[src/rtl/chan_select_pipe.sv]
// -----------------------------------------------------------------------------
// chan_select_pipe
//
// Purpose:
//   N:1 channel-select stage with a registered valid/ready output. Each accepted
//   beat selects one of NUM_CH WIDTH-bit channels by in_sel. The result is held
//   in a 2-entry skid buffer, so upstream sees in_ready with no combinational
//   dependence on out_ready. Out-of-range selects emit DEFAULT_VAL, set the
//   beat's err flag, and bump a saturating error counter.
//
// Ports:
//   clk        in   rising-edge clock
//   rst_n      in   asynchronous active-low reset
//   in_data    in   flattened channels, ch i = in_data[i*WIDTH +: WIDTH]
//   in_sel     in   channel index for the offered beat
//   in_valid   in   upstream beat offered
//   in_ready   out  stage can accept a beat (buffer not full, not in reset)
//   out_data   out  head entry data
//   out_sel    out  head entry channel index (as given on input)
//   out_err    out  head entry had in_sel >= NUM_CH
//   out_valid  out  head entry valid (buffer not empty)
//   out_ready  in   downstream accepts head entry
//   clr_err    in   synchronous clear of err_cnt, wins over an increment
//   err_cnt    out  saturating count of accepted out-of-range beats
// -----------------------------------------------------------------------------
module chan_select_pipe #(
    parameter int unsigned       WIDTH       = 32,
    parameter int unsigned       NUM_CH      = 4,
    parameter logic [WIDTH-1:0]  DEFAULT_VAL = '0,
    parameter int unsigned       ERR_CNT_W   = 8,
    localparam int unsigned      SEL_W       = $clog2(NUM_CH)
) (
    input  logic                    clk,
    input  logic                    rst_n,
    input  logic [NUM_CH*WIDTH-1:0] in_data,
    input  logic [SEL_W-1:0]        in_sel,
    input  logic                    in_valid,
    output logic                    in_ready,
    output logic [WIDTH-1:0]        out_data,
    output logic [SEL_W-1:0]        out_sel,
    output logic                    out_err,
    output logic                    out_valid,
    input  logic                    out_ready,
    input  logic                    clr_err,
    output logic [ERR_CNT_W-1:0]    err_cnt
);

    // Occupancy encodings of the 2-entry buffer
    localparam logic [1:0] CNT_EMPTY = 2'd0;
    localparam logic [1:0] CNT_ONE   = 2'd1;
    localparam logic [1:0] CNT_FULL  = 2'd2;

    // Head entry (drives outputs) and tail entry (second in FIFO order)
    logic [WIDTH-1:0]     h_data_q, h_data_d;
    logic [SEL_W-1:0]     h_sel_q,  h_sel_d;
    logic                 h_err_q,  h_err_d;
    logic [WIDTH-1:0]     t_data_q, t_data_d;
    logic [SEL_W-1:0]     t_sel_q,  t_sel_d;
    logic                 t_err_q,  t_err_d;
    logic [1:0]           cnt_q,    cnt_d;
    logic [ERR_CNT_W-1:0] err_cnt_q, err_cnt_d;

    // Captured form of the incoming beat
    logic [WIDTH-1:0]     cap_data;
    logic                 cap_err;

    logic                 push;
    logic                 pop;

    // ------------------------------------------------------------------
    // Handshake decode: only registered state (plus reset) feeds in_ready
    // ------------------------------------------------------------------
    assign in_ready  = rst_n & (cnt_q != CNT_FULL);
    assign out_valid = (cnt_q != CNT_EMPTY);
    assign push      = in_valid & in_ready;
    assign pop       = out_valid & out_ready;

    // ------------------------------------------------------------------
    // Channel select; any index with no matching channel falls back to
    // DEFAULT_VAL and is flagged as an error.
    // ------------------------------------------------------------------
    always_comb begin
        cap_data = DEFAULT_VAL;
        cap_err  = 1'b1;
        for (int unsigned i = 0; i < NUM_CH; i++) begin
            if (32'(in_sel) == i) begin
                cap_data = in_data[i*WIDTH +: WIDTH];
                cap_err  = 1'b0;
            end
        end
    end

    // ------------------------------------------------------------------
    // Buffer next state. Entries shift toward the head on pop; a new beat
    // lands in the first slot that is free after this edge's pop.
    // ------------------------------------------------------------------
    always_comb begin
        h_data_d = h_data_q;
        h_sel_d  = h_sel_q;
        h_err_d  = h_err_q;
        t_data_d = t_data_q;
        t_sel_d  = t_sel_q;
        t_err_d  = t_err_q;
        cnt_d    = cnt_q;

        unique case (cnt_q)
            CNT_EMPTY: begin
                // pop is impossible here (out_valid=0)
                if (push) begin
                    h_data_d = cap_data;
                    h_sel_d  = in_sel;
                    h_err_d  = cap_err;
                    cnt_d    = CNT_ONE;
                end
            end
            CNT_ONE: begin
                if (push && pop) begin
                    // head leaves, new beat becomes head, occupancy unchanged
                    h_data_d = cap_data;
                    h_sel_d  = in_sel;
                    h_err_d  = cap_err;
                end else if (push) begin
                    t_data_d = cap_data;
                    t_sel_d  = in_sel;
                    t_err_d  = cap_err;
                    cnt_d    = CNT_FULL;
                end else if (pop) begin
                    cnt_d    = CNT_EMPTY;
                end
            end
            CNT_FULL: begin
                // push is impossible here (in_ready=0)
                if (pop) begin
                    h_data_d = t_data_q;
                    h_sel_d  = t_sel_q;
                    h_err_d  = t_err_q;
                    cnt_d    = CNT_ONE;
                end
            end
            default: begin
                cnt_d = CNT_EMPTY;
            end
        endcase
    end

    // ------------------------------------------------------------------
    // Saturating out-of-range counter; clear has priority
    // ------------------------------------------------------------------
    always_comb begin
        err_cnt_d = err_cnt_q;
        if (clr_err) begin
            err_cnt_d = '0;
        end else if (push && cap_err && (err_cnt_q != '1)) begin
            err_cnt_d = err_cnt_q + 1'b1;
        end
    end

    // ------------------------------------------------------------------
    // State registers
    // ------------------------------------------------------------------
    always_ff @(posedge clk or negedge rst_n) begin
        if (!rst_n) begin
            h_data_q  <= '0;
            h_sel_q   <= '0;
            h_err_q   <= 1'b0;
            t_data_q  <= '0;
            t_sel_q   <= '0;
            t_err_q   <= 1'b0;
            cnt_q     <= CNT_EMPTY;
            err_cnt_q <= '0;
        end else begin
            h_data_q  <= h_data_d;
            h_sel_q   <= h_sel_d;
            h_err_q   <= h_err_d;
            t_data_q  <= t_data_d;
            t_sel_q   <= t_sel_d;
            t_err_q   <= t_err_d;
            cnt_q     <= cnt_d;
            err_cnt_q <= err_cnt_d;
        end
    end

    assign out_data = h_data_q;
    assign out_sel  = h_sel_q;
    assign out_err  = h_err_q;
    assign err_cnt  = err_cnt_q;

endmodule
[config.mk]
export PLATFORM = asap7
export DESIGN_NAME = chan_select_pipe
export DESIGN_NICKNAME = d
export VERILOG_FILES = /design/src/rtl/chan_select_pipe.sv
export SDC_FILE = /design/constraint.sdc
export NUM_CORES = 1
export LEC_CHECK = 0
export BUFFER_PORTS_ARGS = -buffer_cell BUFx2_ASAP7_75t_R
export CORE_UTILIZATION = 41
export CORNER = BC
export CTS_CLUSTER_DIAMETER = 20
export CTS_CLUSTER_SIZE = 28
export DETAILED_ROUTE_END_ITERATION = 6
export GPL_ROUTABILITY_DRIVEN = 0
export PLACE_DENSITY = 0.67
export SYNTH_ARGS = -nofsm -noshare
export SYNTH_HDL_FRONTEND = slang
export SYNTH_SLANG_ARGS = --single-unit
export TNS_END_PERCENT = 100
[constraint.sdc]
# times in ps, capacitances in fF
create_clock -name clk -period 190 [get_ports clk]
set_input_delay 19 -clock clk [delete_from_list [all_inputs] [get_ports clk]]
set_output_delay 19 -clock clk [all_outputs]
set_load 2 [all_outputs]
==> summary.md, run 1 <==
| Metric | Value |
|---|---|
| Status | `finished clean` |
| Fraction of post-synthesis cell area in the top cell type by area | `0.3715` |
| Final ANT Viol Nets | `0` |
| DIE AREA | `256.7 um2` |
| Delay of the slowest critical-path stage | `51 ps` |
| Dpl cell area | `98.85 um2` |
| CP max FO | `21` |
| GR Overflow Total | `0` |
| Fin util | `0.5491` |
| Fin. Hold Viols | `0` |
| Top cells by area, synth | `DFFASRHQNx1 37%, AO21x1 11%, AOI22x1 10%, OA211x2 9.3%, AO211x2 7.5%` |
| Reg area | `29.95 um2` |
| Slew @ Worst Pin | `99.89 ps` |
| Delay-heaviest family, CP | `buffers and inverters` |
| Via count | `6886` |
| Critical Path Start | `cnt_q[0]` |
| Io pins | `180` |
| Post-DR wirelength/cell | `2.113 um` |
| Leak pwr | `0.05312 uW` |
| Async set-reset flop share out of synthesis | `1.000` |
| Post-synth cell types | `26` |
| Area Growth Syn to Fin | `31.18%` |
| Multi-input combinational cell area | `42.72 um2` |
| Setup CP Type | `reg -> reg` |
| Synth warnings | `1` |
| Drt pass-1 iters | `4` |
| Main combinational cell family by area after synthesis | `compound AO/OA/AOI/OAI gates` |
| Die W | `16.02 um` |
| CP cell instances | `BUFx3, BUFx3, AND3x1, NOR2x2, BUFx10, AOI22x1` |
| CP Data Arrival Time | `222 ps` |
| Critical path buffer and inverter count | `3` |
| Post-synthesis cell count | `578` |
| Slowest-stage cell, CP | `DFFASRHQNx1` |
| Relative slew slack | `0.6878` |
| CTS tree | `done` |
| Main synth FF type | `DFFASRHQNx1` |
| Vert. Die Dim | `16.02 um` |
| Vias per inst | `6.921` |
| Xor/xnor share of the synthesized area | `0` |
| CP Launch Type | `flip-flop` |
| Clock root cell | `BUFx4` |
| First-pass GRT wire length | `3.302 mm` |
| Clock latency on the worst-skew pair | `49 ps` |
| Ant diodes | `0` |
| Post-route setup TNS | `0 ps` |
| Tot GR Track Use | `0.09952` |
| Clk_skew | `4.093 ps` |
| Worst IR drop on VDD | `4.716 mV` |
| WL final | `2.102 mm` |
| Crit. End Element | `flip-flop` |
| CTS H-tree depth | `3` |
| CTS clk-pin slew, worst paths | `19 ps` |
| Inserted Clock Buffers | `9` |
| Post-route minimum period | `188.6 ps` |
| Compound-Gate Fraction of Synth Area | `0.4274` |
| Area leader, netlist | `DFFASRHQNx1` |
| Most numerous cell in the Yosys netlist | `AO21x1` |
| HP Class | `in -> reg` |
| Seq/Total Area, Yosys | `0.3715` |
| RR Endpoint | `out_data[21]` |
| Simple-Gate Fraction of Synth Area | `0.1000` |
| Worst path required time | `224 ps` |
| CTS Buffer Depth | `2` |
| RSZ-0062 raised after global routing | `yes` |
| Maxcap violations | `0` |
| RR Startpoint | `cnt_q[0]` |
| Area of the mapped netlist | `80.61 um2` |
| Core ar. | `192.6 um2` |
| Dpl ws | `2.619 ps` |
| Total clock sinks | `79` |
| Share of cells above drive strength 1 | `0.5196` |
| Post-layout instance area | `105.7 um2` |
| Worst r2r path cells | `6` |
| Fill cells | `1001` |
| CP dominant cell by count | `BUFx3` |
| Pins Over Slew Limit | `0` |
| Largest net degree at the start of global routing | `49` |
| Cell Pwr Density | `21060 mW/mm2` |
| Initial core utilization | `0.4186` |
| FF-to-FF setup slack | `1 ps` |
| Number of global-route vias before repair | `6722` |
| Final nets | `1025` |
| Num rows | `51` |
| Commonest cells post-synth | `98 x AO21x1, 79 x DFFASRHQNx1, 76 x INVx1, 64 x OA211x2, 60 x AND2x2` |
| Syn avg cell area | `0.1395 um2` |
| F_max | `5.302 GHz` |
| Port bufs | `179` |
| Post-route DRC | `0` |
| Adder-cell area share of the yosys netlist | `0` |
| Final setup fails | `0` |
| Crit. path cell count | `6` |
| Period utilisation layout | `0.9926` |
| Initial DRC Count | `140` |
| Post-DP HPWL | `1.570 mm` |
| Setup crit end | `out_data[21]` |
| Worst setup margin | `1.397 ps` |
| Synth Register Bits | `79` |
[where the power goes]
part           switching [uW]  internal (uW)
clock                     223            163
sequential                135            812
combinational             434            459
[cell usage in the layout, fill, tap and decap left out, types with 2 or more instances in the layout]
master       Yosys  layout
BUFx6f           8      15
OR3x1            2       2
INVx5            0       2
OA22x2           6       6
INVx3            0       2
NAND2x1          9       7
BUFx2           30     235
BUFx3           11      22
NOR2x1          10      10
BUFx4            0       9
AOI21x1          6       6
AND3x1           2       2
INVx1           76      76
OAI21x1         10      10
DFFASRHQNx1     79      79
AO211x2         26      26
INVx2            4       3
TIEHIx1          1      79
AO21x1          98      98
OA21x2          10      10
NAND2x2          0       2
AND2x2          60      59
NOR2x2           2       2
OA211x2         64      64
AOI22x1         58      58
[flip-flops by register name (all words and copies together) (netlist names)]
signal / flops
cnt_q: 2
err_cnt: 8
out_data: 32
out_err: 1
out_sel: 2
t_data_q: 32
t_sel_q: 2
[worst min-delay path: cells and delay by family]
kind            cells  cell delay (ps)
compound gates      3               31
buf+inv             1               12
[through the flow]
| step | hold slack [ps] | cells | total power [uW] |
|---|---|---|---|
| after global placement | 33.59 | 915 | 1802 |
| after global routing | 0.3805 | 995 | 2305 |
| after floorplan | 2.097 | 656 | 1562 |
| after CTS | 0.1802 | 988 | 2223 |
| final | 2.053 | 995 | 2227 |
| after detailed placement | 33.62 | 915 | 1813 |
[kinds of logic (layout without fill, tap and decap cells)]
family / after synthesis / after routing
AO/OA/AOI/OAI: 279 / 279
buffers and inverters: 131 / 368
AND/OR/NAND/NOR: 88 / 88
flip-flops: 79 / 79
other: 1 / 79
[repair_timing]
item / CTS / global route
resized for setup: 5 / 7
endpoints found under the hold margin: 115 / 2
setup buffers: 3 / 5
setup endpoints to repair: 7 / 31
pin swaps: 0 / 3
hold buffers: 55 / 2
gates cloned: 1 / 0
[area by class of cell]
type / count / share of cell area
Multi-Input combinational cell: 367 / 0.4040
Tie cell: 79 / 0.03268
Timing Repair Buffer: 274 / 0.2039
Tap cell: 102 / 0.02813
Inverter: 80 / 0.03378
Sequential cell: 79 / 0.2832
Clock inverter: 4 / 0.003447
Clock buffer: 10 / 0.01089
[layer usage]
layer	vias to the layer above	wire [um]	track usage
M6	0	0	0
M5	0	132	0.04520
M3	476	1026	0.2003
M7	-	0	0
M4	128	217	0.03055
M2	3694	726	0.2106
M1	2588	-	-
[worst min-delay path by stage]
stage                            from           end  slack (ps)  depth (start not counted)
final                     in_data[31]  out_data[31]           2                          4
after global routing       in_data[6]   out_data[6]         0.4                          4
after CTS                 in_data[91]  out_data[27]         0.2                          4
after detailed placement    out_ready      cnt_q[1]          34                          2
after global placement      out_ready      cnt_q[1]          34                          2
after floorplan                 rst_n      cnt_q[0]           2                          0
No activity file was read; power rests on OpenSTA's default activity.
==> inputs of run 2 (changes only) <==
Settings changed: CORE_MARGIN set to 1.5, SETUP_SLACK_MARGIN set to 2.0.
==> summary.md, run 2 (synthesized netlist as in run 1, its figures left out) <==
| Metric | Value |
|---|---|
| Post-route minimum period | `184.2 ps` |
| Vert. Die Dim | `17.02 um` |
| F_max | `5.429 GHz` |
| Final nets | `1023` |
| Die W | `17.02 um` |
| Area Growth Syn to Fin | `30.95%` |
| Tot GR Track Use | `0.09004` |
| Dpl ws | `13.70 ps` |
| DIE AREA | `289.7 um2` |
| Final setup fails | `0` |
| CP Data Arrival Time | `165 ps` |
| Fin util | `0.5481` |
| Status | `finished clean` |
| Relative slew slack | `0.6529` |
| Worst IR drop on VDD | `7.172 mV` |
| Io pins | `180` |
| Most common cell after layout, fill and taps aside | `BUFx2` |
| Worst setup margin | `5.798 ps` |
| Port bufs | `179` |
| Clock latency on the worst-skew pair | `48 ps` |
| Via count | `6923` |
| Clock root cell | `BUFx4` |
| RSZ-0062 raised after global routing | `yes` |
| Vias per inst | `6.958` |
| Share of cells above drive strength 1 | `0.5185` |
| Largest net degree at the start of global routing | `77` |
| Worst path required time | `171 ps` |
| Cell Pwr Density | `21350 mW/mm2` |
| Crit. End Element | `primary output` |
| Fill cells | `1021` |
| First-pass GRT wire length | `3.339 mm` |
| Period utilisation layout | `0.9695` |
| Slew @ Worst Pin | `111.1 ps` |
| Number of global-route vias before repair | `6615` |
| Ant diodes | `0` |
| Core ar. | `192.6 um2` |
| WL final | `2.191 mm` |
| Inserted Clock Buffers | `9` |
| Reg area | `29.95 um2` |
| HP Class | `in -> reg` |
| Initial core utilization | `0.4186` |
| Initial DRC Count | `123` |
| CTS clk-pin slew, worst paths | `20 ps` |
| Leak pwr | `0.05273 uW` |
| Post-route DRC | `0` |
| Final ANT Viol Nets | `0` |
| Setup CP Type | `reg -> out` |
| Clk_skew | `3.305 ps` |
| Final total power | `2254 uW` |
| Post-DR wirelength/cell | `2.202 um` |
| Pins Over Slew Limit | `0` |
| GR Overflow Total | `0` |
| Maxcap violations | `0` |
| CTS H-tree depth | `3` |
| Hold_ws | `1.763 ps` |
| Most frequent cells in the layout | `231 x BUFx2, 98 x AO21x1, 79 x DFFASRHQNx1, 79 x TIEHIx1, 75 x INVx1` |
| Post-DP HPWL | `1.646 mm` |
| CP Launch Type | `flip-flop` |
| Num rows | `51` |
| Total clock sinks | `79` |
| Drt pass-1 iters | `4` |
| Multi-input combinational cell area | `42.52 um2` |
| CTS tree | `done` |
| CTS Buffer Depth | `2` |
| Fin. Hold Viols | `0` |
| CP max FO | `2` |
## run 2: layout make-up
type                            count  share of cell area
Timing Repair Buffer              272              0.2029
Multi-Input combinational cell    367              0.4028
Tap cell                          102             0.02818
Tie cell                           79             0.03273
Clock buffer                       10             0.01091
Clock inverter                      6            0.004834
Sequential cell                    79              0.2837
Inverter                           80             0.03398
## run 2: critical path, stage by stage, from the launching register on
cell and delay (ps):
DFFASRHQNx1 45, BUFx3 18, NAND2x1 11, BUFx6f 14
AND2x2 14, BUFx2 15
## run 2: report_power, final
group | internal, uW | switching [uW] | leakage [uW]
logic | 462 | 440 | 0.0424
clock network | 169 | 240 | 0.00129
registers | 812 | 132 | 0.00905
## run 2: final timing paths
path | startpoint | endpoint | slack [ps] | cells past startpoint
min in group asynchronous | rst_n | t_sel_q[0] | 11 | 4
max in group asynchronous | rst_n | t_data_q[19] | 131 | 4
hold / removal | in_data[87] | out_data[23] | 2 | 4
hold reg to reg | out_data[16] | out_data[16] | 38 | 1
setup reg to reg | cnt_q[0] | out_data[7] | 7 | 8
setup / recovery | cnt_q[0] | in_ready | 6 | 5
## run 2: through the flow
| stage | std cells | cell area (um2) | TNS, ps |
|---|---|---|---|
| 6_report | 995 | 105.6 | 0 |
| 2_1_floorplan | 656 | 84.02 | 0 |
| 3_5_place_dp | 918 | 99.00 | 0 |
| 5_1_grt | 995 | 105.6 | -0.2857 |
| 4_1_cts | 990 | 104.9 | 0 |
| 3_3_place_gp | 918 | 99.00 | 0 |
## run 2: timing repair
item	in CTS	in global routing
endpoints found under the hold margin	47	1
pin swaps	0	0
setup buffers	5	5
resized for setup	2	7
hold buffers	51	1
endpoints found under the setup margin	1	46
## run 2: metal layers
metal,track usage,vias to the layer above,wire (um)
M5,0.03592,0,137
M1,-,2586,-
M2,0.1893,3722,743
M6,0,0,0
M4,0.02648,118,244
M7,0,-,0
M3,0.1873,497,1064
==> inputs of run 3 (changes only) <==
--- a/config.mk
+++ b/config.mk
@@ -10,6 +10,6 @@
 export CORE_UTILIZATION = 41
 export CORNER = BC
+export CTS_BUF_LIST = BUFx8_ASAP7_75t_R
 export CTS_CLUSTER_DIAMETER = 20
-export CTS_CLUSTER_SIZE = 28
 export DETAILED_ROUTE_END_ITERATION = 6
 export GPL_ROUTABILITY_DRIVEN = 0
==> constraint.sdc (replaced) <==
# times in ps, capacitances in fF
create_clock -name clk -period 190 [get_ports clk]
set_input_delay 28.5 -clock clk [delete_from_list [all_inputs] [get_ports clk]]
set_output_delay 28.5 -clock clk [all_outputs]
set_load 2 [all_outputs]
==> summary.md, run 3 (synthesized netlist as in run 1, its figures left out) <==
| Metric | Value |
|---|---|
| Relative slew slack | `0.6958` |
| Port bufs | `179` |
| CTS H-tree depth | `3` |
| Post-DP HPWL | `1.696 mm` |
| Post-route DRC | `0` |
| Delay of the slowest critical-path stage | `46 ps` |
| Final nets | `977` |
| Io pins | `180` |
| Leak pwr | `0.05169 uW` |
| Slew @ Worst Pin | `97.36 ps` |
| Post-DR wirelength/cell | `2.273 um` |
| Fill cells | `1012` |
| CTS Buffer Depth | `2` |
| Die W | `17.02 um` |
| Via count | `6684` |
| Share of cells above drive strength 1 | `0.4911` |
| Final setup fails | `0` |
| Critical path buffer and inverter count | `3` |
| Tot GR Track Use | `0.08945` |
| Clk_skew | `2.119 ps` |
| CP Data Arrival Time | `154 ps` |
| Initial core utilization | `0.4186` |
| Setup CP Type | `reg -> out` |
| Post-route minimum period | `182.3 ps` |
| Finished Layout Cells | `949` |
| Vias per inst | `7.043` |
| DIE AREA | `289.7 um2` |
| Vert. Die Dim | `17.02 um` |
| Crit. End Element | `primary output` |
| Ant diodes | `0` |
| Total clock sinks | `79` |
| Post-layout instance area | `103.3 um2` |
| Largest net degree at the start of global routing | `54` |
| Most frequent cells in the layout | `180 x BUFx2, 98 x AO21x1, 79 x DFFASRHQNx1, 79 x TIEHIx1, 76 x INVx1` |
| Cell Pwr Density | `22610 mW/mm2` |
| Delay-heaviest family, CP | `buffers and inverters` |
| Core ar. | `192.6 um2` |
| Area Growth Syn to Fin | `28.14%` |
| Dpl ws | `3.735 ps` |
| Reg area | `29.95 um2` |
| Num rows | `51` |
| Hold_ws | `1.832 ps` |
| Clock root cell | `BUFx8` |
| Worst setup margin | `7.743 ps` |
| Pins Over Slew Limit | `0` |
| Period utilisation layout | `0.9592` |
| Clock latency on the worst-skew pair | `41 ps` |
| First-pass GRT wire length | `3.313 mm` |
| CTS tree | `done` |
| Inserted Clock Buffers | `9` |
| Dpl cell area | `99.76 um2` |
| RSZ-0062 raised after global routing | `no` |
| Fin. Hold Viols | `0` |
| HP Class | `in -> reg` |
| CP max FO | `6` |
| CTS clk-pin slew, worst paths | `13 ps` |
| Final ANT Viol Nets | `0` |
| F_max | `5.487 GHz` |
| Post-placement cell count | `922` |
| Initial DRC Count | `136` |
| Post-route setup TNS | `0 ps` |
| WL final | `2.157 mm` |
| Worst path required time | `162 ps` |
| Slowest-stage cell, CP | `DFFASRHQNx1` |
| Maxcap violations | `0` |
| Most common cell after layout, fill and taps aside | `BUFx2` |
| GR Overflow Total | `0` |
| Drt pass-1 iters | `4` |
| Worst IR drop on VDD | `9.156 mV` |
| CP dominant cell by count | `BUFx3` |
| CP cell instances | `BUFx3, BUFx3, NAND2x1, BUFx2` |
| CP Launch Type | `flip-flop` |
| Number of global-route vias before repair | `6428` |
| Status | `finished clean` |
| Multi-input combinational cell area | `42.52 um2` |
run 3: cell count changes in the layout (fill, tap and decap cells not counted), moves of 2 or more:
cell,delta
BUFx4,-9
BUFx6f,+2
BUFx2,-51
BUFx4f,-2
BUFx3,+5
BUFx8,+10
run 3: final timing paths:
kind,from,end,slack [ps],depth (start not counted)
worst max-delay path,cnt_q[0],out_valid,8,4
worst min-delay path,clr_err,err_cnt[7],2,2
worst max register to register,cnt_q[0],out_data[21],8,6
worst min register to register,out_data[12],out_data[12],39,1
max in group asynchronous,rst_n,out_data[30],101,3
min in group asynchronous,rst_n,t_data_q[3],7,2
run 3: stage by stage:
| step | util | total power [uW] |
|---|---|---|
| global placement | 0.5180 | 1817 |
| CTS | 0.5329 | 2333 |
| global route | 0.5364 | 2411 |
| finish | 0.5364 | 2336 |
| detailed placement | 0.5180 | 1828 |
| floorplan | - | 1562 |
run 3: timing repair:
| item | in CTS | in global routing |
|---|---|---|
| setup endpoints to repair | 8 | 25 |
| setup buffers | 3 | 7 |
| cloned | 0 | 0 |
| hold buffers | 1 | 0 |
| pin swaps | 0 | 2 |
| resized for setup | 3 | 0 |
| hold endpoints to repair | 1 | 0 |
run 3: layer usage:
metal	up-vias	wire length, um	track usage
M1	2494	-	-
M2	3587	760	0.1931
M3	484	1042	0.1824
M4	117	219	0.02675
M5	2	134	0.03465
M6	0	0	0
M7	-	0	0
run 3: worst reg2reg max path: stages, from the launching register on:
cell         delay (ps)
DFFASRHQNx1          46
BUFx3                21
NOR2x2               16
NOR3x1               20
NOR2x2               22
BUFx3                28
AOI22x1              16
run 3: area by class of cell:
cell class | instances | area share
multi-input cells | 367 | 0.4116
repair buffers | 226 | 0.1778
tie cells | 79 | 0.03345
well taps | 102 | 0.02879
clock buffers | 10 | 0.01694
clock inverters | 6 | 0.007057
inverters | 80 | 0.03444
flip-flops and latches | 79 | 0.2899
run 3: power breakdown:
group	total (uW)	switching, uW	internal, uW
Combinational	881	434	447
Clock	508	250	258
Sequential	947	132	816
Total	2340	816	1520
